$ cat config.mk
export PLATFORM = asap7
export DESIGN_NAME = oam_dma_ctrl_flat
export DESIGN_NICKNAME = d
export VERILOG_FILES = /design/src/rtl/oam_dma_if.sv /design/src/rtl/oam_dma_ctrl.sv /design/src/flat_wrapper.sv
export SDC_FILE = /design/constraint.sdc
export NUM_CORES = 1
export LEC_CHECK = 0
export BUFFER_PORTS_ARGS = -buffer_cell BUFx2_ASAP7_75t_R
export CAP_MARGIN = 20
export CORE_UTILIZATION = 40
export CORNER = TC
export DETAILED_ROUTE_END_ITERATION = 16
export PLACE_DENSITY = 0.69
export SYNTH_ARGS = -nofsm -noshare
export SYNTH_HDL_FRONTEND = slang
export SYNTH_SLANG_ARGS = --single-unit
export TNS_END_PERCENT = 50
$ cat constraint.sdc
# times in ps, capacitances in fF
create_clock -name clk -period 400 [get_ports clk]
set_input_delay 80 -clock clk [delete_from_list [all_inputs] [get_ports clk]]
set_output_delay 80 -clock clk [all_outputs]
set_load 2 [all_outputs]
$ cat src/rtl/oam_dma_if.sv
// CPU-side and system-side memory bus bundle for the sprite DMA controller.
// master is the controller's view; slave is the CPU/memory side.
interface oam_dma_if;
    logic [15:0] cpu_addr;
    logic [7:0]  cpu_data_out;
    logic        cpu_write_en;
    logic        cpu_read_en;
    logic [15:0] mem_addr;
    logic [7:0]  mem_data_out;
    logic        mem_write_en;
    logic        mem_read_en;
    logic [7:0]  mem_data_in;

    modport master (
        input  cpu_addr, cpu_data_out, cpu_write_en, cpu_read_en, mem_data_in,
        output mem_addr, mem_data_out, mem_write_en, mem_read_en
    );

    modport slave (
        output cpu_addr, cpu_data_out, cpu_write_en, cpu_read_en, mem_data_in,
        input  mem_addr, mem_data_out, mem_write_en, mem_read_en
    );
endinterface

$ cat src/rtl/oam_dma_ctrl.sv
// Sprite DMA engine: passes the CPU bus through when idle; a write to the trigger address
// halts the CPU and copies one page of memory to the OAM data port.
module oam_dma_ctrl #(
    parameter logic [15:0] DMA_TRIG_ADDR = 16'h4014,
    parameter logic [15:0] OAM_DATA_ADDR = 16'h2004,
    parameter int unsigned XFER_LEN      = 256
) (
    input  logic      clk,
    input  logic      rst,
    input  logic      soft_rst,
    oam_dma_if.master bus,
    output logic      cpu_halt,
    output logic      dma_busy
);
    typedef enum logic [2:0] {StIdle, StDummy, StAlign, StRead, StWrite} state_e;

    localparam logic [7:0] LastIdx = 8'(XFER_LEN - 1);

    state_e      state_q, state_d;
    logic [7:0]  page_q, page_d;
    logic [7:0]  idx_q, idx_d;
    logic        par_q;
    logic        halt_q;
    logic        trigger;
    logic [15:0] addr_c;
    logic [7:0]  data_c;
    logic        we_c, re_c;

    assign trigger = bus.cpu_write_en && (bus.cpu_addr == DMA_TRIG_ADDR);

    always_comb begin
        state_d = state_q;
        page_d  = page_q;
        idx_d   = idx_q;
        addr_c  = 16'h0000;
        data_c  = 8'h00;
        we_c    = 1'b0;
        re_c    = 1'b0;
        unique case (state_q)
            StIdle: begin
                addr_c = bus.cpu_addr;
                data_c = bus.cpu_data_out;
                re_c   = bus.cpu_read_en;
                // The trigger write is consumed here, never forwarded to the system bus.
                we_c   = bus.cpu_write_en && !trigger;
                if (trigger && !soft_rst) begin
                    page_d  = bus.cpu_data_out;
                    idx_d   = 8'h00;
                    state_d = StDummy;
                end
            end
            StDummy: state_d = par_q ? StAlign : StRead;
            StAlign: state_d = StRead;
            StRead: begin
                addr_c  = {page_q, idx_q};
                re_c    = 1'b1;
                state_d = StWrite;
            end
            StWrite: begin
                addr_c = OAM_DATA_ADDR;
                data_c = bus.mem_data_in;
                we_c   = 1'b1;
                if (idx_q == LastIdx) begin
                    state_d = StIdle;
                end else begin
                    idx_d   = idx_q + 8'd1;
                    state_d = StRead;
                end
            end
            default: state_d = StIdle;
        endcase
        if (soft_rst) state_d = StIdle;
    end

    always_ff @(posedge clk) begin
        if (rst) begin
            state_q <= StIdle;
            page_q  <= 8'h00;
            idx_q   <= 8'h00;
            par_q   <= 1'b0;
            halt_q  <= 1'b0;
        end else begin
            state_q <= state_d;
            page_q  <= page_d;
            idx_q   <= idx_d;
            par_q   <= ~par_q;
            halt_q  <= (state_d != StIdle);
        end
    end

    assign bus.mem_addr     = addr_c;
    assign bus.mem_data_out = data_c;
    assign bus.mem_write_en = we_c;
    assign bus.mem_read_en  = re_c;
    assign cpu_halt         = halt_q;
    assign dma_busy         = halt_q;
endmodule

$ cat src/flat_wrapper.sv
// flat-port wrapper written by rule: the top's interface ports become plain ports
module oam_dma_ctrl_flat 
#(
    parameter logic [15:0] DMA_TRIG_ADDR = 16'h4014,
    parameter logic [15:0] OAM_DATA_ADDR = 16'h2004,
    parameter int unsigned XFER_LEN      = 256
)
  (clk, rst, soft_rst, cpu_halt, dma_busy, bus_cpu_addr, bus_cpu_data_out, bus_cpu_write_en, bus_cpu_read_en, bus_mem_data_in, bus_mem_addr, bus_mem_data_out, bus_mem_write_en, bus_mem_read_en);
  oam_dma_if bus_i ();
  input  logic clk;
  input  logic rst;
  input  logic soft_rst;
  output logic cpu_halt;
  output logic dma_busy;
  input wire logic [$bits(bus_i.cpu_addr)-1:0] bus_cpu_addr;
  input wire logic [$bits(bus_i.cpu_data_out)-1:0] bus_cpu_data_out;
  input wire logic [$bits(bus_i.cpu_write_en)-1:0] bus_cpu_write_en;
  input wire logic [$bits(bus_i.cpu_read_en)-1:0] bus_cpu_read_en;
  input wire logic [$bits(bus_i.mem_data_in)-1:0] bus_mem_data_in;
  output wire logic [$bits(bus_i.mem_addr)-1:0] bus_mem_addr;
  output wire logic [$bits(bus_i.mem_data_out)-1:0] bus_mem_data_out;
  output wire logic [$bits(bus_i.mem_write_en)-1:0] bus_mem_write_en;
  output wire logic [$bits(bus_i.mem_read_en)-1:0] bus_mem_read_en;
  assign bus_i.cpu_addr = bus_cpu_addr;
  assign bus_i.cpu_data_out = bus_cpu_data_out;
  assign bus_i.cpu_write_en = bus_cpu_write_en;
  assign bus_i.cpu_read_en = bus_cpu_read_en;
  assign bus_i.mem_data_in = bus_mem_data_in;
  assign bus_mem_addr = bus_i.mem_addr;
  assign bus_mem_data_out = bus_i.mem_data_out;
  assign bus_mem_write_en = bus_i.mem_write_en;
  assign bus_mem_read_en = bus_i.mem_read_en;
  oam_dma_ctrl #(.DMA_TRIG_ADDR(DMA_TRIG_ADDR), .OAM_DATA_ADDR(OAM_DATA_ADDR), .XFER_LEN(XFER_LEN)) u_core (.clk(clk), .rst(rst), .soft_rst(soft_rst), .bus(bus_i), .cpu_halt(cpu_halt), .dma_busy(dma_busy));
endmodule
$ cat asap7_excerpts/config.mk
# Some lines of asap7/config.mk
# The design's config.mk overrides what is set with ?=.
export DONT_USE_CELLS          = *x1p*_ASAP7* *xp*_ASAP7*
export DONT_USE_CELLS          += SDF* ICG*
export MIN_ROUTING_LAYER       ?= M2
export MIN_CLK_ROUTING_LAYER   ?= M4
export MAX_ROUTING_LAYER       ?= M7
$ cat asap7_excerpts/tech.lef
# Some lines of asap7/lef/asap7_tech_1x_201209.lef
LAYER M1
  TYPE ROUTING ;
  DIRECTION VERTICAL ;
  PITCH 0.036 ;
  WIDTH 0.018 ;
END M1
LAYER M2
  TYPE ROUTING ;
  DIRECTION HORIZONTAL ;
  WIDTH 0.018 ;
  PITCH 0.045 0.036 ;
END M2
LAYER M3
  TYPE ROUTING ;
  DIRECTION VERTICAL ;
  PITCH 0.036 ;
  WIDTH 0.018 ;
END M3
LAYER M4
  TYPE ROUTING ;
  DIRECTION HORIZONTAL ;
  PITCH 0.048 ;
  WIDTH 0.024 ;
END M4
LAYER M5
  TYPE ROUTING ;
  DIRECTION VERTICAL ;
  PITCH 0.048 ;
  WIDTH 0.024 ;
END M5
LAYER M6
  TYPE ROUTING ;
  DIRECTION HORIZONTAL ;
  PITCH 0.064 ;
  WIDTH 0.032 ;
END M6
LAYER M7
  TYPE ROUTING ;
  DIRECTION VERTICAL ;
  PITCH 0.064 ;
  WIDTH 0.032 ;
  TYPE ROUTING ;
  DIRECTION VERTICAL ;
END M7
# Some lines of asap7/lef/asap7sc7p5t_28_R_1x_220121a.lef
SITE asap7sc7p5t
  CLASS CORE ;
  SIZE 0.054 BY 0.270 ;
END asap7sc7p5t
$ cat asap7_excerpts/setRC.tcl
# Some lines of asap7/setRC.tcl
# kohm/um and fF/um, for estimates until the routed wires are extracted.
set_layer_rc -layer M2 -resistance 4.62311E-02 -capacitance 1.84542E-01
set_layer_rc -layer M3 -resistance 3.63251E-02 -capacitance 1.53955E-01
set_layer_rc -layer M4 -resistance 2.03083E-02 -capacitance 1.89434E-01
set_layer_rc -layer M5 -resistance 1.93005E-02 -capacitance 1.71593E-01
set_layer_rc -layer M6 -resistance 1.18619E-02 -capacitance 1.76146E-01
set_layer_rc -layer M7 -resistance 1.25311E-02 -capacitance 1.47030E-01
set_wire_rc -signal -resistance 3.23151E-02 -capacitance 1.73323E-01
set_wire_rc -clock -resistance 5.13971E-02 -capacitance 1.44549E-01
$ cat asap7_excerpts/cells.lib
/* Excerpt of the cell library that the flow read, with its values unchanged. Cells: for some kinds
   of gate, the type with the most instances after synthesis of run 1. It also covers part of the
   worst setup path after layout of run 1. Delay tables are given for some arcs of that path. Where
   several tables fit an arc's edges, the slowest sets its delay; tables that set no delay on this
   path are left out. Further tables are examples, with their first few index points only. All files
   have the units and conditions of the first. Other cells, attributes and tables are omitted. */
/* asap7/lib/NLDM/asap7sc7p5t_AO_RVT_TT_nldm_211120.lib.gz */
library (asap7sc7p5t_AO_RVT_TT_nldm_211120) {
  delay_model : table_lookup;
  capacitive_load_unit (1,ff);
  leakage_power_unit : "1pW";
  time_unit : "1ps";
  voltage_unit : "1V";
  input_threshold_pct_fall : 50;
  input_threshold_pct_rise : 50;
  nom_temperature : 25;
  nom_voltage : 0.7;
  output_threshold_pct_fall : 50;
  output_threshold_pct_rise : 50;
  slew_lower_threshold_pct_fall : 10;
  slew_lower_threshold_pct_rise : 10;
  slew_upper_threshold_pct_fall : 90;
  slew_upper_threshold_pct_rise : 90;
  operating_conditions (PVT_0P7V_25C) {
    process : 1;
    temperature : 25;
    voltage : 0.7;
  }
  lu_table_template (delay_template_7x7_x1) {
    variable_1 : input_net_transition;
    variable_2 : total_output_net_capacitance;
  }
  power_lut_template (power_template_7x7_x1) {
    variable_1 : input_transition_time;
    variable_2 : total_output_net_capacitance;
  }
  cell (AO22x1_ASAP7_75t_R) {
    area : 0.13122;
    leakage_power () {
      value : 109.675;
    }
    pin (Y) {
      direction : output;
      function : "(A1 * A2) + (B1 * B2)";
      timing () {
        related_pin : "B1";
        timing_sense : positive_unate;
        timing_type : combinational;
        when : "(!A1 * A2 * B2)";
        cell_fall (delay_template_7x7_x1) {
          index_1 ("5, 10, 20, 40, 80, 160, 320");
          index_2 ("0.72, 1.44, 2.88, 5.76, 11.52, 23.04, 46.08");
          values ( \
            "24.7831, 28.0948, 33.6688, 43.6083, 62.5568, 100.002, 174.693", \
            "26.1323, 29.4411, 35.0247, 44.967, 63.92, 101.367, 176.058", \
            "29.4518, 32.7635, 38.3066, 48.2587, 67.2182, 104.662, 179.353", \
            "35.6188, 38.9376, 44.5293, 54.5257, 73.4586, 110.916, 185.612", \
            "45.0064, 48.4855, 54.3224, 64.4016, 83.5159, 120.996, 195.677", \
            "57.9594, 61.7318, 67.4731, 77.948, 97.0213, 134.672, 209.447", \
            "75.7408, 79.9877, 86.4638, 96.9682, 116.066, 153.522, 228.476" \
          );
        }
      }
      internal_power () {
        related_pin : "B2";
        when : "(!A1 * !A2 * B1)";
        rise_power (power_template_7x7_x1) {
          index_1 ("5, 10");
          index_2 ("0.72, 1.44, 2.88");
          values ( \
            "0.103749, 0.108001, 0.112025", \
            "0.10092, 0.104738, 0.108852" \
          );
        }
      }
    }
    pin (A1) {
      direction : input;
      capacitance : 0.373286;
      rise_capacitance : 0.373286;
      fall_capacitance : 0.372736;
    }
    pin (A2) {
      direction : input;
      capacitance : 0.408576;
      rise_capacitance : 0.404259;
      fall_capacitance : 0.408576;
    }
    pin (B1) {
      direction : input;
      capacitance : 0.396932;
      rise_capacitance : 0.396932;
      fall_capacitance : 0.391589;
    }
    pin (B2) {
      direction : input;
      capacitance : 0.423442;
      rise_capacitance : 0.423442;
      fall_capacitance : 0.423239;
    }
  }
}
/* asap7/lib/NLDM/asap7sc7p5t_INVBUF_RVT_TT_nldm_220122.lib.gz */
library (asap7sc7p5t_INVBUF_RVT_TT_nldm_211120) {
  lu_table_template (delay_template_7x7_x1) {
    variable_1 : input_net_transition;
    variable_2 : total_output_net_capacitance;
  }
  cell (BUFx2_ASAP7_75t_R) {
    area : 0.0729;
    pin (Y) {
      direction : output;
      function : "A";
      timing () {
        related_pin : "A";
        timing_sense : positive_unate;
        timing_type : combinational;
        cell_fall (delay_template_7x7_x1) {
          index_1 ("5, 10, 20, 40, 80, 160, 320");
          index_2 ("1.44, 2.88, 5.76, 11.52, 23.04, 46.08, 92.16");
          values ( \
            "18.469, 21.5177, 26.7805, 36.4587, 55.2937, 92.8053, 167.651", \
            "20.1543, 23.2247, 28.4881, 38.1668, 57.0363, 94.5265, 169.396", \
            "23.8343, 26.8191, 32.0155, 41.7962, 60.6564, 98.2173, 173.081", \
            "30.2713, 33.4216, 38.7057, 48.4234, 67.1997, 104.667, 179.54", \
            "39.1506, 42.5447, 48.1008, 57.9234, 76.8625, 114.324, 189.127", \
            "51.4428, 55.2048, 61.1634, 71.2342, 90.1515, 127.804, 202.553", \
            "67.8243, 72.1925, 78.8022, 89.4095, 108.375, 145.638, 220.33" \
          );
        }
      }
    }
    pin (A) {
      direction : input;
      capacitance : 0.534279;
      rise_capacitance : 0.534279;
      fall_capacitance : 0.53423;
    }
  }
  cell (INVx1_ASAP7_75t_R) {
    area : 0.04374;
    leakage_power () {
      value : 51.1588;
    }
    pin (Y) {
      direction : output;
      function : "!A";
    }
    pin (A) {
      direction : input;
      capacitance : 0.619928;
      rise_capacitance : 0.619928;
      fall_capacitance : 0.619647;
    }
  }
}
/* asap7/lib/NLDM/asap7sc7p5t_SEQ_RVT_TT_nldm_220123.lib */
library (asap7sc7p5t_SEQ_RVT_TT_nldm_220123) {
  power_lut_template (passive_power_template_7x1) {
    variable_1 : input_transition_time;
  }
  cell (DFFHQNx1_ASAP7_75t_R) {
    area : 0.2916;
    leakage_power () {
      value : 229.737;
    }
    pin (QN) {
      direction : output;
      function : "IQN";
    }
    pin (CLK) {
      direction : input;
      capacitance : 0.474736;
      rise_capacitance : 0.474467;
      fall_capacitance : 0.474736;
      internal_power () {
        when : "(!D * !QN)";
        fall_power (passive_power_template_7x1) {
          index_1 ("5, 10, 20");
          values ( \
            "0.573837, 0.570405, 0.564506" \
          );
        }
      }
    }
    pin (D) {
      direction : input;
      capacitance : 0.558822;
      rise_capacitance : 0.558822;
      fall_capacitance : 0.555706;
    }
    ff (IQN,IQNN) {
      clocked_on : "CLK";
      next_state : "!D";
    }
  }
}
* Cells and area after synthesis of run 1, for the excerpt's cell types
** Instances and area
- INVx1 :: count 27, total area 1.181 µm²
- AO22x1 :: count 22, total area 2.887 µm²
- DFFHQNx1 :: count 21, total area 6.124 µm²
- BUFx2 :: count 8, total area 0.583 µm²
- other types (18) :: count 81, total area 8.150 µm²
- total :: count 159, total area 18.925 µm²

* Slew, load and delay along the final worst setup path of run 1
Loads are pin plus wire capacitance. Wire resistance can move a delay away from a plain table lookup.
** Launch
- Path kind :: reg-to-output
- Launch clock arrival :: 46.8 ps
** Arcs
- DFFHQNx1 :: arc CLK->QN, transitions rise->fall, wire delay to the input 0.0 ps, slew at the input 35.8 ps, output load 4.62 fF, arc delay 75.6 ps, arrival at the output 122.5 ps
- NAND2x1 :: arc A->Y, transitions fall->rise, wire delay to the input 0.5 ps, slew at the input 48.6 ps, output load 4.88 fF, arc delay 42.9 ps, arrival at the output 165.9 ps
- NOR2x1 :: arc B->Y, transitions rise->fall, wire delay to the input 0.4 ps, slew at the input 56.4 ps, output load 12.34 fF, arc delay 62.8 ps, arrival at the output 229.0 ps
- AO22x1 :: arc B1->Y, transitions fall->fall, wire delay to the input 2.1 ps, slew at the input 99.9 ps, output load 0.83 fF, arc delay 48.7 ps, arrival at the output 279.9 ps
- BUFx2 :: arc A->Y, transitions fall->fall, wire delay to the input 0.1 ps, slew at the input 14.2 ps, output load 2.24 fF, arc delay 23.3 ps, arrival at the output 303.3 ps
** End of the path
- Data arrival time :: 303.5 ps
- Data required time :: 320.0 ps
- Slack :: 16.5 ps

==> results of run 1 <==
==> path summary, 6_finish.rpt <==
kind / cells past startpoint / slack (ps) / to
max: 4 / 16 / bus_mem_data_out[1]
min reg2reg: 1 / 59 / u_core.par_q
max reg2reg: 5 / 88 / u_core.idx_q[2]
min: 2 / 45 / u_core.idx_q[7]
==> stage by stage <==
step | util | cells
finish | 0.5397 | 270
global route | 0.5397 | 270
CTS | 0.5397 | 270
detailed placement | 0.5333 | 266
global placement | 0.5333 | 266
floorplan | - | 159
==> cells in the mapped netlist <==
cell type,number,area share
INVx1_ASAP7_75t_R,27,0.062
AO22x1_ASAP7_75t_R,22,0.15
DFFHQNx1_ASAP7_75t_R,21,0.32
OA211x2_ASAP7_75t_R,13,0.080
NAND2x1_ASAP7_75t_R,11,0.051
AO21x1_ASAP7_75t_R,10,0.046
BUFx2_ASAP7_75t_R,8,0.031
AND3x1_ASAP7_75t_R,6,0.028
OR3x1_ASAP7_75t_R,6,0.028
AND2x2_ASAP7_75t_R,5,0.023
OAI21x1_ASAP7_75t_R,5,0.031
NOR2x1_ASAP7_75t_R,4,0.018
OA21x2_ASAP7_75t_R,4,0.022
OR2x2_ASAP7_75t_R,4,0.018
OR4x1_ASAP7_75t_R,3,0.016
OR5x1_ASAP7_75t_R,3,0.018
AOI21x1_ASAP7_75t_R,2,0.012
AND2x4_ASAP7_75t_R,1,0.0077
AND4x1_ASAP7_75t_R,1,0.0054
AOI211x1_ASAP7_75t_R,1,0.0092
BUFx6f_ASAP7_75t_R,1,0.0077
XOR2x2_ASAP7_75t_R,1,0.0085
==> per-layer routing <==
layer / vias to the layer above / GRT usage / wire, µm
M1: 684 / - / -
M2: 825 / 0.1672 / 184
M3: 118 / 0.1367 / 188
M4: 41 / 0.03488 / 51
M5: 0 / 0.02769 / 39
M6: 0 / 0 / 0
M7: - / 0 / 0
==> registers in the layout, indices dropped and copies added (netlist names) <==
signal / cells
u_core.cpu_halt: 1
u_core.idx_q: 8
u_core.page_q: 8
u_core.par_q: 1
u_core.state_q: 3
==> power by group through the flow <==
stage	sequential, µW	combinational (µW)	clock, µW
floorplan	64.6	7.91	0
global placement	64.7	20.1	0
detailed placement	64.7	20.0	0
CTS	61.8	20.1	29.2
global route	61.8	20.9	31.1
finish	61.8	19.9	29.0
==> cell families (layout without fill, tap and decap cells) <==
kind of cell / Yosys count / in the layout
AOI/OAI and AO/OA: 57 / 57
xor gates and xnor gates: 1 / 1
buffers and inverters: 36 / 97
DFF: 21 / 21
and+or+nand+nor: 44 / 44
==> final cells by class <==
cell class / count / share of cell area
inverters: 27 / 0.04765
clock buffers: 4 / 0.01176
repair buffers: 66 / 0.1953
multi-input cells: 102 / 0.4394
well taps: 50 / 0.05882
flip-flops and latches: 21 / 0.2471
==> impl_summary.txt, run 1 <==
----------------------------------------------------
[Run status]
  Run status ... finished, final reports clean

[Layout]
  Most common library cell in the layout ignoring fill and taps ... BUFx2_ASAP7_75t_R
  Area taken by multi-input logic gates ... about 11 µm²
  Share of cells above drive strength 1 ... 0.4455
  Commonest cells after routing, fill and taps aside ... 68 x BUFx2_ASAP7_75t_R, 27 x INVx1_ASAP7_75t_R, 22 x AO22x1_ASAP7_75t_R, 21 x DFFHQNx1_ASAP7_75t_R, 13 x OA211x2_ASAP7_75t_R
  Filler cell count ... approximately 280
  Area growth syn-to-layout ... 30.97%
  Area of all placed cells without fillers ... roughly 25 µm²
  Ant. Diodes ... 0
  Net count of the finished layout ... 258
  Storage element area ... 6.124 µm²

[Pwr]
  Areal power density over the cells ... 4469 nW/µm²
  Total power draw ... 110.8 µW
  Leak pwr ... 0.02135 µW
  Worst supply voltage drop on vdd ... 0.001336 V
  Proportion of power drawn by combinational gates ... 0.180
  Power dissipated by switching net loads ... 27.55 µW
  Switching share of power ... 0.2488
  Part of the total power dissipated in sequential elements ... 0.558
  Part of the total power dissipated in the clock network ... 0.262
  Cell internal power dissipation ... 83.19 µW

[Detailed routing]
  Initial DRT Pass Iterations ... 4
  Number of vias in the routed layout ... 1,668
  Antenna violation net count after detailed routing ... 0
  Routed length per instance ... 1.715 µm
  Final wirelength ... 463 µm
  Number of design-rule violations left by the first detailed-router iteration ... 9
  Via-per-instance ratio ... 6.178
  Detailed-route DRC error count ... 0

[STA]
  Period utilisation layout ... 0.9588
  Highest clock rate ... 2607 MHz
  Final hold violations ... 0
  Post-Route Skew ... 3.524 ps
  Final sum of negative setup slack ... 0 ps
  Post-route worst setup slack ... 16.48 ps
  Worst hold slack ... 44.61 ps
  Tmin final ... 383.5 ps
  Worst-case headroom to the max-slew limit ... 0.6271
  Unrepaired setup endpoints after global routing ... no
  Number of failing setup endpoints in the final timing report ... 0
  Max-slew violation count ... 0
  Transition time of the tightest slew-check pin ... 119.3 ps

[Global route]
  Remaining global-route overflow ... 0
  Via count of the first global-routing pass ... 1,668
  Overall Global Routing Usage ... 0.07486
  Largest net degree at the start of global routing ... 24
  Global-route wire length before repair ... 762 µm

[Critical path]
  CP top delay family ... simple AND/OR/NAND/NOR gates
  Critical path class ... flop to output pin
  Element type at the critical path end ... output pin
  Largest stage delay on the critical path ... approximately 76 ps
  Critical path data required time ... 320 ps
  Critical register-to-register path startpoint ... u_core.state_q[1]
  Highest-delay cell along the critical path ... DFFHQNx1_ASAP7_75t_R
  Worst setup startpoint ... u_core.state_q[1]
  CP max FO ... 18
  Combined buffer and inverter count along the critical path ... 1
  Sort of element at the start of the critical path ... flop
  Cell chain of the critical path ... NAND2x1, NOR2x1, AO22x1, BUFx2
  Critical path arrival ... around 300 ps

[Synthesis]
  Post-synthesis sequential element count ... 21
  Synthesized area per cell ... 0.1190 µm²
  Sequential fraction of the synthesis area ... 0.3236
  Main combinational cell family by area after synthesis ... compound AO/OA/AOI/OAI gates
  Compound-cell area share of the yosys netlist ... 0.3529
  Synth Instances ... 159
  Number of distinct library cell variants in the gate-level netlist after synthesis ... 22
  Mapped Nets ... 196
  Xor and xnor fraction of the mapped netlist area ... 0.008475
  Adder-cell area share of the yosys netlist ... 0
  Mapped Area ... 18.93 µm²
  Yosys warnings ... 1
  Basic-gate share of the synthesized area counting and, or, nand and nor cells ... 0.2142

[Clock tree]
  Clock sink count ... 21
  Number of post-CTS setup repair buffers ... 0
  Clk Latency, worst-skew pair ... approximately 47 ps
  H-tree level count ... 1
  CTS root buf ... BUFx2_ASAP7_75t_R
  Post-cts hold buffer count ... 0
  CTS tree ... built
  Clock buffers created by TritonCTS ... 3
  Clock edge transition at the registers on the reported setup and hold paths ... about 36 ps
  Largest buffer count on any clock path ... 2
  Resize count post-CTS ... 0

[Hold path]
  Worst hold path type ... primary input to flop
  Start point of the worst min-delay path ... rst

[Floorplan]
  Height of the chip ... 8.878 µm
  Number of standard-cell rows in the floorplan ... 25
  Starting density of the core ... 0.4121
  Die X-Extent ... 8.878 µm
  Die Outline Area ... 78.82 µm²
  Area of the placeable core ... 45.93 µm²
  Boundary pin count ... 65

[Place]
  Post-placement worst setup slack ... 37.41 ps
  Global placer's final weighted congestion ... 0.5312
  Port-buffer cells ... 64
  Post-DP Area ... about 24 µm²
  HPWL after DPL ... 366.8 µm

[Flow run]
  Max Cap Viol ... 0

----------------------------------------------------
No activity file was read; power rests on OpenSTA's default activity.
==> run 2: changes to the inputs <==
Settings changed: CTS_BUF_LIST set to BUFx8_ASAP7_75t_R.
==> run 2 against run 1 <==
Clock-buffer cell count fell by 1. Sequential power rose by 1%. Critical path depth did not move. Critical endpoint unchanged. Total power rose by 16%. Register-to-register slack improved by 5 ps. Utilization rose by 0.60 points. Via count rose by 1.6%. Sequential cell count did not move. Wire length rose by 1.1%. Largest power group unchanged. Sequential share of layout area fell by 0.27 points. Setup slack improved by 7.6 ps.
==> impl_summary.txt, run 2 (synthesis gave the netlist of run 1 again) <==
----------------------------------------------------
[Pwr]
  Total power draw ... 128.3 µW (was 110.8 µW)
  Leak pwr ... 0.02182 µW (was 0.02135 µW)
  Areal power density over the cells ... 5120 nW/µm² (was 4469 nW/µm²)
  Worst supply voltage drop on vdd ... 0.001844 V (was 0.001336 V)

[Place]
  Post-placement worst setup slack ... 37.41 ps (unchanged)
  HPWL after DPL ... 366.8 µm (unchanged)
  Global placer's final weighted congestion ... 0.5312 (unchanged)
  Port-buffer cells ... 64 (unchanged)

[STA]
  Post-route worst setup slack ... 24.05 ps (was 16.48 ps)
  Final hold violations ... 0 (unchanged)
  Transition time of the tightest slew-check pin ... 121.1 ps (was 119.3 ps)
  Highest clock rate ... 2660 MHz (was 2607 MHz)
  Final sum of negative setup slack ... 0 ps (unchanged)
  Unrepaired setup endpoints after global routing ... no (unchanged)
  Worst-case headroom to the max-slew limit ... 0.6216 (was 0.6271)
  Tmin final ... 376.0 ps (was 383.5 ps)
  Period utilisation layout ... 0.9399 (was 0.9588)
  Post-Route Skew ... 1.667 ps (was 3.524 ps)
  Number of failing setup endpoints in the final timing report ... 0 (unchanged)
  Max-slew violation count ... 0 (unchanged)

[Floorplan]
  Height of the chip ... 8.878 µm (unchanged)
  Starting density of the core ... 0.4121 (unchanged)
  Die Outline Area ... 78.82 µm² (unchanged)
  Boundary pin count ... 65 (unchanged)
  Area of the placeable core ... 45.93 µm² (unchanged)
  Die X-Extent ... 8.878 µm (unchanged)
  Number of standard-cell rows in the floorplan ... 25 (unchanged)

[Detailed routing]
  Antenna violation net count after detailed routing ... 0 (unchanged)
  Via-per-instance ratio ... 6.278 (was 6.178)
  Initial DRT Pass Iterations ... 2 (was 4)
  Final wirelength ... 468 µm (was 463 µm)
  Detailed-route DRC error count ... 0 (unchanged)
  Number of design-rule violations left by the first detailed-router iteration ... 12 (was 9)
  Number of vias in the routed layout ... 1,695 (was 1,668)
  Routed length per instance ... 1.733 µm (was 1.715 µm)

[Clock tree]
  CTS root buf ... BUFx8_ASAP7_75t_R (was BUFx2_ASAP7_75t_R)
  Clk Latency, worst-skew pair ... 45 ps (was 47 ps)
  Post-cts hold buffer count ... 0 (unchanged)
  Largest buffer count on any clock path ... 2 (unchanged)
  Clock buffers created by TritonCTS ... 3 (unchanged)
  Number of post-CTS setup repair buffers ... 0 (unchanged)
  Clock sink count ... 21 (unchanged)
  Clock edge transition at the registers on the reported setup and hold paths ... 16 ps (was 36 ps)
  H-tree level count ... 1 (unchanged)
  CTS tree ... built (unchanged)
  Resize count post-CTS ... 0 (unchanged)

[Run status]
  Run status ... finished, final reports clean (unchanged)

[Critical path]
  Cell depth of the worst flop-to-flop path ... 5 (unchanged)
  Critical R2R Capture ... u_core.idx_q[2] (unchanged)
  Critical register-to-register path startpoint ... u_core.state_q[1] (unchanged)
  Critical path class ... flop to output pin (unchanged)
  Sort of element at the start of the critical path ... flop (unchanged)
  CP max FO ... 18 (unchanged)
  Element type at the critical path end ... output pin (unchanged)
  Critical path arrival ... 296 ps (was 304 ps)
  Register-to-register path setup slack ... 93 ps (was 88 ps)
  Critical path data required time ... 320 ps (about the same)

[Hold path]
  Hold endpoint ... u_core.idx_q[7] (unchanged)
  WHS Path Cells ... 2 (unchanged)
  Worst hold path type ... primary input to flop (unchanged)
  Start point of the worst min-delay path ... rst (unchanged)

[Global route]
  Remaining global-route overflow ... 0 (unchanged)
  Global-route wire length before repair ... 770 µm (was 762 µm)
  Overall Global Routing Usage ... 0.07570 (was 0.07486)
  Via count of the first global-routing pass ... 1,699 (was 1,668)
  Largest net degree at the start of global routing ... 24 (unchanged)

[Flow run]
  Max Cap Viol ... 0 (unchanged)

[Layout]
  Commonest cells after routing, fill and taps aside ... 64 x BUFx2_ASAP7_75t_R, 28 x INVx1_ASAP7_75t_R, 22 x AO22x1_ASAP7_75t_R, 21 x DFFHQNx1_ASAP7_75t_R, 13 x OA211x2_ASAP7_75t_R (was 68 x BUFx2_ASAP7_75t_R, 27 x INVx1_ASAP7_75t_R, 22 x AO22x1_ASAP7_75t_R, 21 x DFFHQNx1_ASAP7_75t_R, 13 x OA211x2_ASAP7_75t_R)
  Net count of the finished layout ... 258 (unchanged)
  Most common library cell in the layout ignoring fill and taps ... BUFx2_ASAP7_75t_R (unchanged)
  Ant. Diodes ... 0 (unchanged)
  Share of cells above drive strength 1 ... 0.4409 (was 0.4455)
  Largest registers ... u_core.idx_q x8, u_core.page_q x8, u_core.state_q x3 (unchanged)
  Filler cell count ... 270 (was 275)
  Area growth syn-to-layout ... 32.43% (was 30.97%)

----------------------------------------------------
[run 2: cell count changes in the layout (fill, tap and decap cells not counted)]
| cell | change |
|---|---|
| BUFx8_ASAP7_75t_R | +3 |
| INVx1_ASAP7_75t_R | +1 |
| BUFx2_ASAP7_75t_R | -4 |
[run 2: power breakdown]
part	internal [µW]	switching, µW	total (µW)
sequential	62.5	0.112	62.6
clock	26.0	19.8	45.8
combinational	11.3	8.67	19.9
[run 2: how the worst max path moves through the flow]
stage	start	to	slack, ps	depth (start not counted)
final	u_core.state_q[1]	bus_mem_data_out[1]	24	4
after floorplan	bus_cpu_addr[13]	u_core.cpu_halt	91	6
after global placement	bus_cpu_addr[13]	u_core.page_q[0]	44	7
after global routing	u_core.state_q[1]	bus_mem_data_out[2]	12	4
after detailed placement	bus_cpu_addr[13]	u_core.page_q[0]	37	7
after CTS	u_core.state_q[1]	bus_mem_data_out[1]	26	4
[run 2: critical path, stage by stage (launching register included)]
cell and delay (ps):
DFFHQNx1_ASAP7_75t_R 70, NAND2x1_ASAP7_75t_R 43, NOR2x1_ASAP7_75t_R 63, AO22x1_ASAP7_75t_R 49, BUFx2_ASAP7_75t_R 23
[run 2: area by class of cell]
cell class / count / area [µm²] / area share
clock buffers: 3 / 0.5249 / 0.02094
well taps: 50 / 1.458 / 0.05817
multi-input cells: 102 / 10.89 / 0.4346
inverters: 27 / 1.181 / 0.04712
clock inverters: 1 / 0.04374 / 0.001745
repair buffers: 66 / 4.841 / 0.1931
flip-flops and latches: 21 / 6.124 / 0.2443
[run 2: per-stage QoR]
stage / util / cell area, µm² / hold WS (ps) / cells
after floorplan: - / 18.92 / 57.26 / 159
after global placement: 0.5333 / 24.49 / 60.57 / 266
after detailed placement: 0.5333 / 24.49 / 60.96 / 266
after CTS: 0.5457 / 25.06 / 53.10 / 270
after global routing: 0.5457 / 25.06 / 53.78 / 270
final: 0.5457 / 25.06 / 52.44 / 270
[run 2: per-layer routing]
layer | routed length, µm | vias to the layer above | global-route usage
M5 | 40 | 0 | 0.02935
M3 | 193 | 115 | 0.1380
M4 | 49 | 41 | 0.03488
M7 | 0 | - | 0
M1 | - | 684 | -
M2 | 185 | 855 | 0.1686
M6 | 0 | 0 | 0
==> run 3: changes to the inputs <==
Settings changed: RECOVER_POWER set to 100.
==> run 3 against run 2 <==
Clock power about the same. Final cell count unchanged. Via count up 0.65%. Sequential cell count unchanged. Critical endpoint unchanged. Largest power group unchanged.
==> impl_summary.txt, run 3 (synthesis gave the netlist of run 1 again) <==
----------------------------------------------------
[Layout]
  Area taken by multi-input logic gates ... 10.83 µm² (was 10.89 µm²)
  Area of all placed cells without fillers ... 24.99 µm² (was 25.06 µm²)
  Storage element area ... 6.124 µm² (unchanged)
  Most common library cell in the layout ignoring fill and taps ... BUFx2_ASAP7_75t_R (unchanged)
  Filler cell count ... 272 (was 270)
  Net count of the finished layout ... 258 (unchanged)
  Commonest cells after routing, fill and taps aside ... 65 x BUFx2_ASAP7_75t_R, 28 x INVx1_ASAP7_75t_R, 22 x AO22x1_ASAP7_75t_R, 21 x DFFHQNx1_ASAP7_75t_R, 13 x OA211x2_ASAP7_75t_R (was 64 x BUFx2_ASAP7_75t_R, 28 x INVx1_ASAP7_75t_R, 22 x AO22x1_ASAP7_75t_R, 21 x DFFHQNx1_ASAP7_75t_R, 13 x OA211x2_ASAP7_75t_R)
  Largest registers ... u_core.idx_q x8, u_core.page_q x8, u_core.state_q x3 (unchanged)
  Finished Core Util ... 0.5441 (was 0.5457)
  Share of cells above drive strength 1 ... 0.4409 (unchanged)
  Ant. Diodes ... 0 (unchanged)
  Area growth syn-to-layout ... 32.05% (was 32.43%)

[Clock tree]
  Resize count post-CTS ... 0 (unchanged)
  Clock edge transition at the registers on the reported setup and hold paths ... 15 ps (was 16 ps)
  Number of post-CTS setup repair buffers ... 0 (unchanged)
  Largest buffer count on any clock path ... 2 (unchanged)
  CTS tree ... built (unchanged)
  CTS root buf ... BUFx8_ASAP7_75t_R (unchanged)
  Clock sink count ... 21 (unchanged)
  Clock buffers created by TritonCTS ... 3 (unchanged)
  Clk Latency, worst-skew pair ... 45 ps (about the same)
  H-tree level count ... 1 (unchanged)
  Post-cts hold buffer count ... 0 (unchanged)

[Detailed routing]
  Initial DRT Pass Iterations ... 2 (unchanged)
  Number of vias in the routed layout ... 1,706 (was 1,695)
  Antenna violation net count after detailed routing ... 0 (unchanged)
  Routed length per instance ... 1.733 µm (unchanged)
  Detailed-route DRC error count ... 0 (unchanged)
  Number of design-rule violations left by the first detailed-router iteration ... 12 (unchanged)
  Via-per-instance ratio ... 6.319 (was 6.278)
  Final wirelength ... 468 µm (unchanged)

[Floorplan]
  Area of the placeable core ... 45.93 µm² (unchanged)
  Boundary pin count ... 65 (unchanged)
  Number of standard-cell rows in the floorplan ... 25 (unchanged)
  Starting density of the core ... 0.4121 (unchanged)
  Die Outline Area ... 78.82 µm² (unchanged)
  Height of the chip ... 8.878 µm (unchanged)
  Die X-Extent ... 8.878 µm (unchanged)

[Critical path]
  Critical path arrival ... 296 ps (about the same)
  Critical path class ... flop to output pin (unchanged)
  Cell depth of the worst flop-to-flop path ... 5 (unchanged)
  Element type at the critical path end ... output pin (unchanged)
  Sort of element at the start of the critical path ... flop (unchanged)
  CP max FO ... 18 (unchanged)
  Critical path data required time ... 320 ps (about the same)

[STA]
  Unrepaired setup endpoints after global routing ... no (unchanged)
  Post-Route Skew ... 1.705 ps (was 1.667 ps)
  Final sum of negative setup slack ... 0 ps (unchanged)
  Worst hold slack ... 52.57 ps (was 52.44 ps)
  Worst-case headroom to the max-slew limit ... 0.6218 (was 0.6216)
  Period utilisation layout ... 0.9395 (was 0.9399)
  Max-slew violation count ... 0 (unchanged)
  Transition time of the tightest slew-check pin ... 121.0 ps (was 121.1 ps)
  Final hold violations ... 0 (unchanged)
  Number of failing setup endpoints in the final timing report ... 0 (unchanged)
  Highest clock rate ... 2661 MHz (was 2660 MHz)
  Tmin final ... 375.8 ps (was 376.0 ps)

[Flow run]
  Max Cap Viol ... 0 (unchanged)

[Pwr]
  Worst supply voltage drop on vdd ... 0.001841 V (was 0.001844 V)
  Total power draw ... 128.3 µW (about the same)
  Leak pwr ... 0.02157 µW (was 0.02182 µW)
  Areal power density over the cells ... 5132 nW/µm² (was 5120 nW/µm²)

[Place]
  HPWL after DPL ... 366.8 µm (unchanged)
  Port-buffer cells ... 64 (unchanged)
  Global placer's final weighted congestion ... 0.5312 (unchanged)
  Post-DP Area ... 24.49 µm² (unchanged)

[Global route]
  Global-route wire length before repair ... 770 µm (unchanged)
  Remaining global-route overflow ... 0 (unchanged)
  Via count of the first global-routing pass ... 1,699 (unchanged)
  Overall Global Routing Usage ... 0.07570 (unchanged)
  Largest net degree at the start of global routing ... 24 (unchanged)

[Hold path]
  Worst hold path type ... primary input to flop (unchanged)
  WHS Path Cells ... 2 (unchanged)

[Run status]
  Run status ... finished, final reports clean (unchanged)

----------------------------------------------------
==> run 3: area by class of cell <==
| type | count | area share |
|---|---|---|
| inverters | 27 | 0.04726 |
| repair buffers | 66 | 0.1931 |
| clock buffers | 3 | 0.02100 |
| clock inverters | 1 | 0.001750 |
| multi-input cells | 102 | 0.4335 |
| flip-flops and latches | 21 | 0.2450 |
| well taps | 50 | 0.05834 |
==> run 3: where the power goes <==
group	leakage [µW]	switching, µW	internal, µW
registers	0.00460	0.112	62.5
clock network	0.000742	19.7	26.0
logic	0.0162	8.67	11.3
==> run 3: layer usage <==
layer | wire, µm | vias up | GRT usage | share of wire
M1 | - | 684 | - | -
M2 | 185 | 867 | 0.1686 | 0.40
M3 | 194 | 114 | 0.1380 | 0.41
M4 | 48 | 41 | 0.03488 | 0.10
M5 | 40 | 0 | 0.02935 | 0.085
M6 | 0 | 0 | 0 | 0
M7 | 0 | - | 0 | 0
==> run 3: final timing paths <==
path / start / end / slack, ps
setup reg to reg: u_core.state_q[1] / u_core.idx_q[2] / 88
hold / removal: rst / u_core.idx_q[7] / 53
hold reg to reg: u_core.par_q / u_core.par_q / 61
setup / recovery: u_core.state_q[1] / bus_mem_data_out[1] / 24
==> run 3: stage by stage <==
stage	worst slack [ps]	instances
detailed placement	37.41	266
CTS	26.31	270
global placement	43.72	266
finish	24.18	270
global route	12.34	270
floorplan	91.00	159
==> run 3: critical path, stage by stage, from the launching register on <==
cell and delay, ps:
DFFHQNx1_ASAP7_75t_R 70, NAND2x1_ASAP7_75t_R 43, NOR2x1_ASAP7_75t_R 63, AO22x1_ASAP7_75t_R 49, BUFx2_ASAP7_75t_R 23
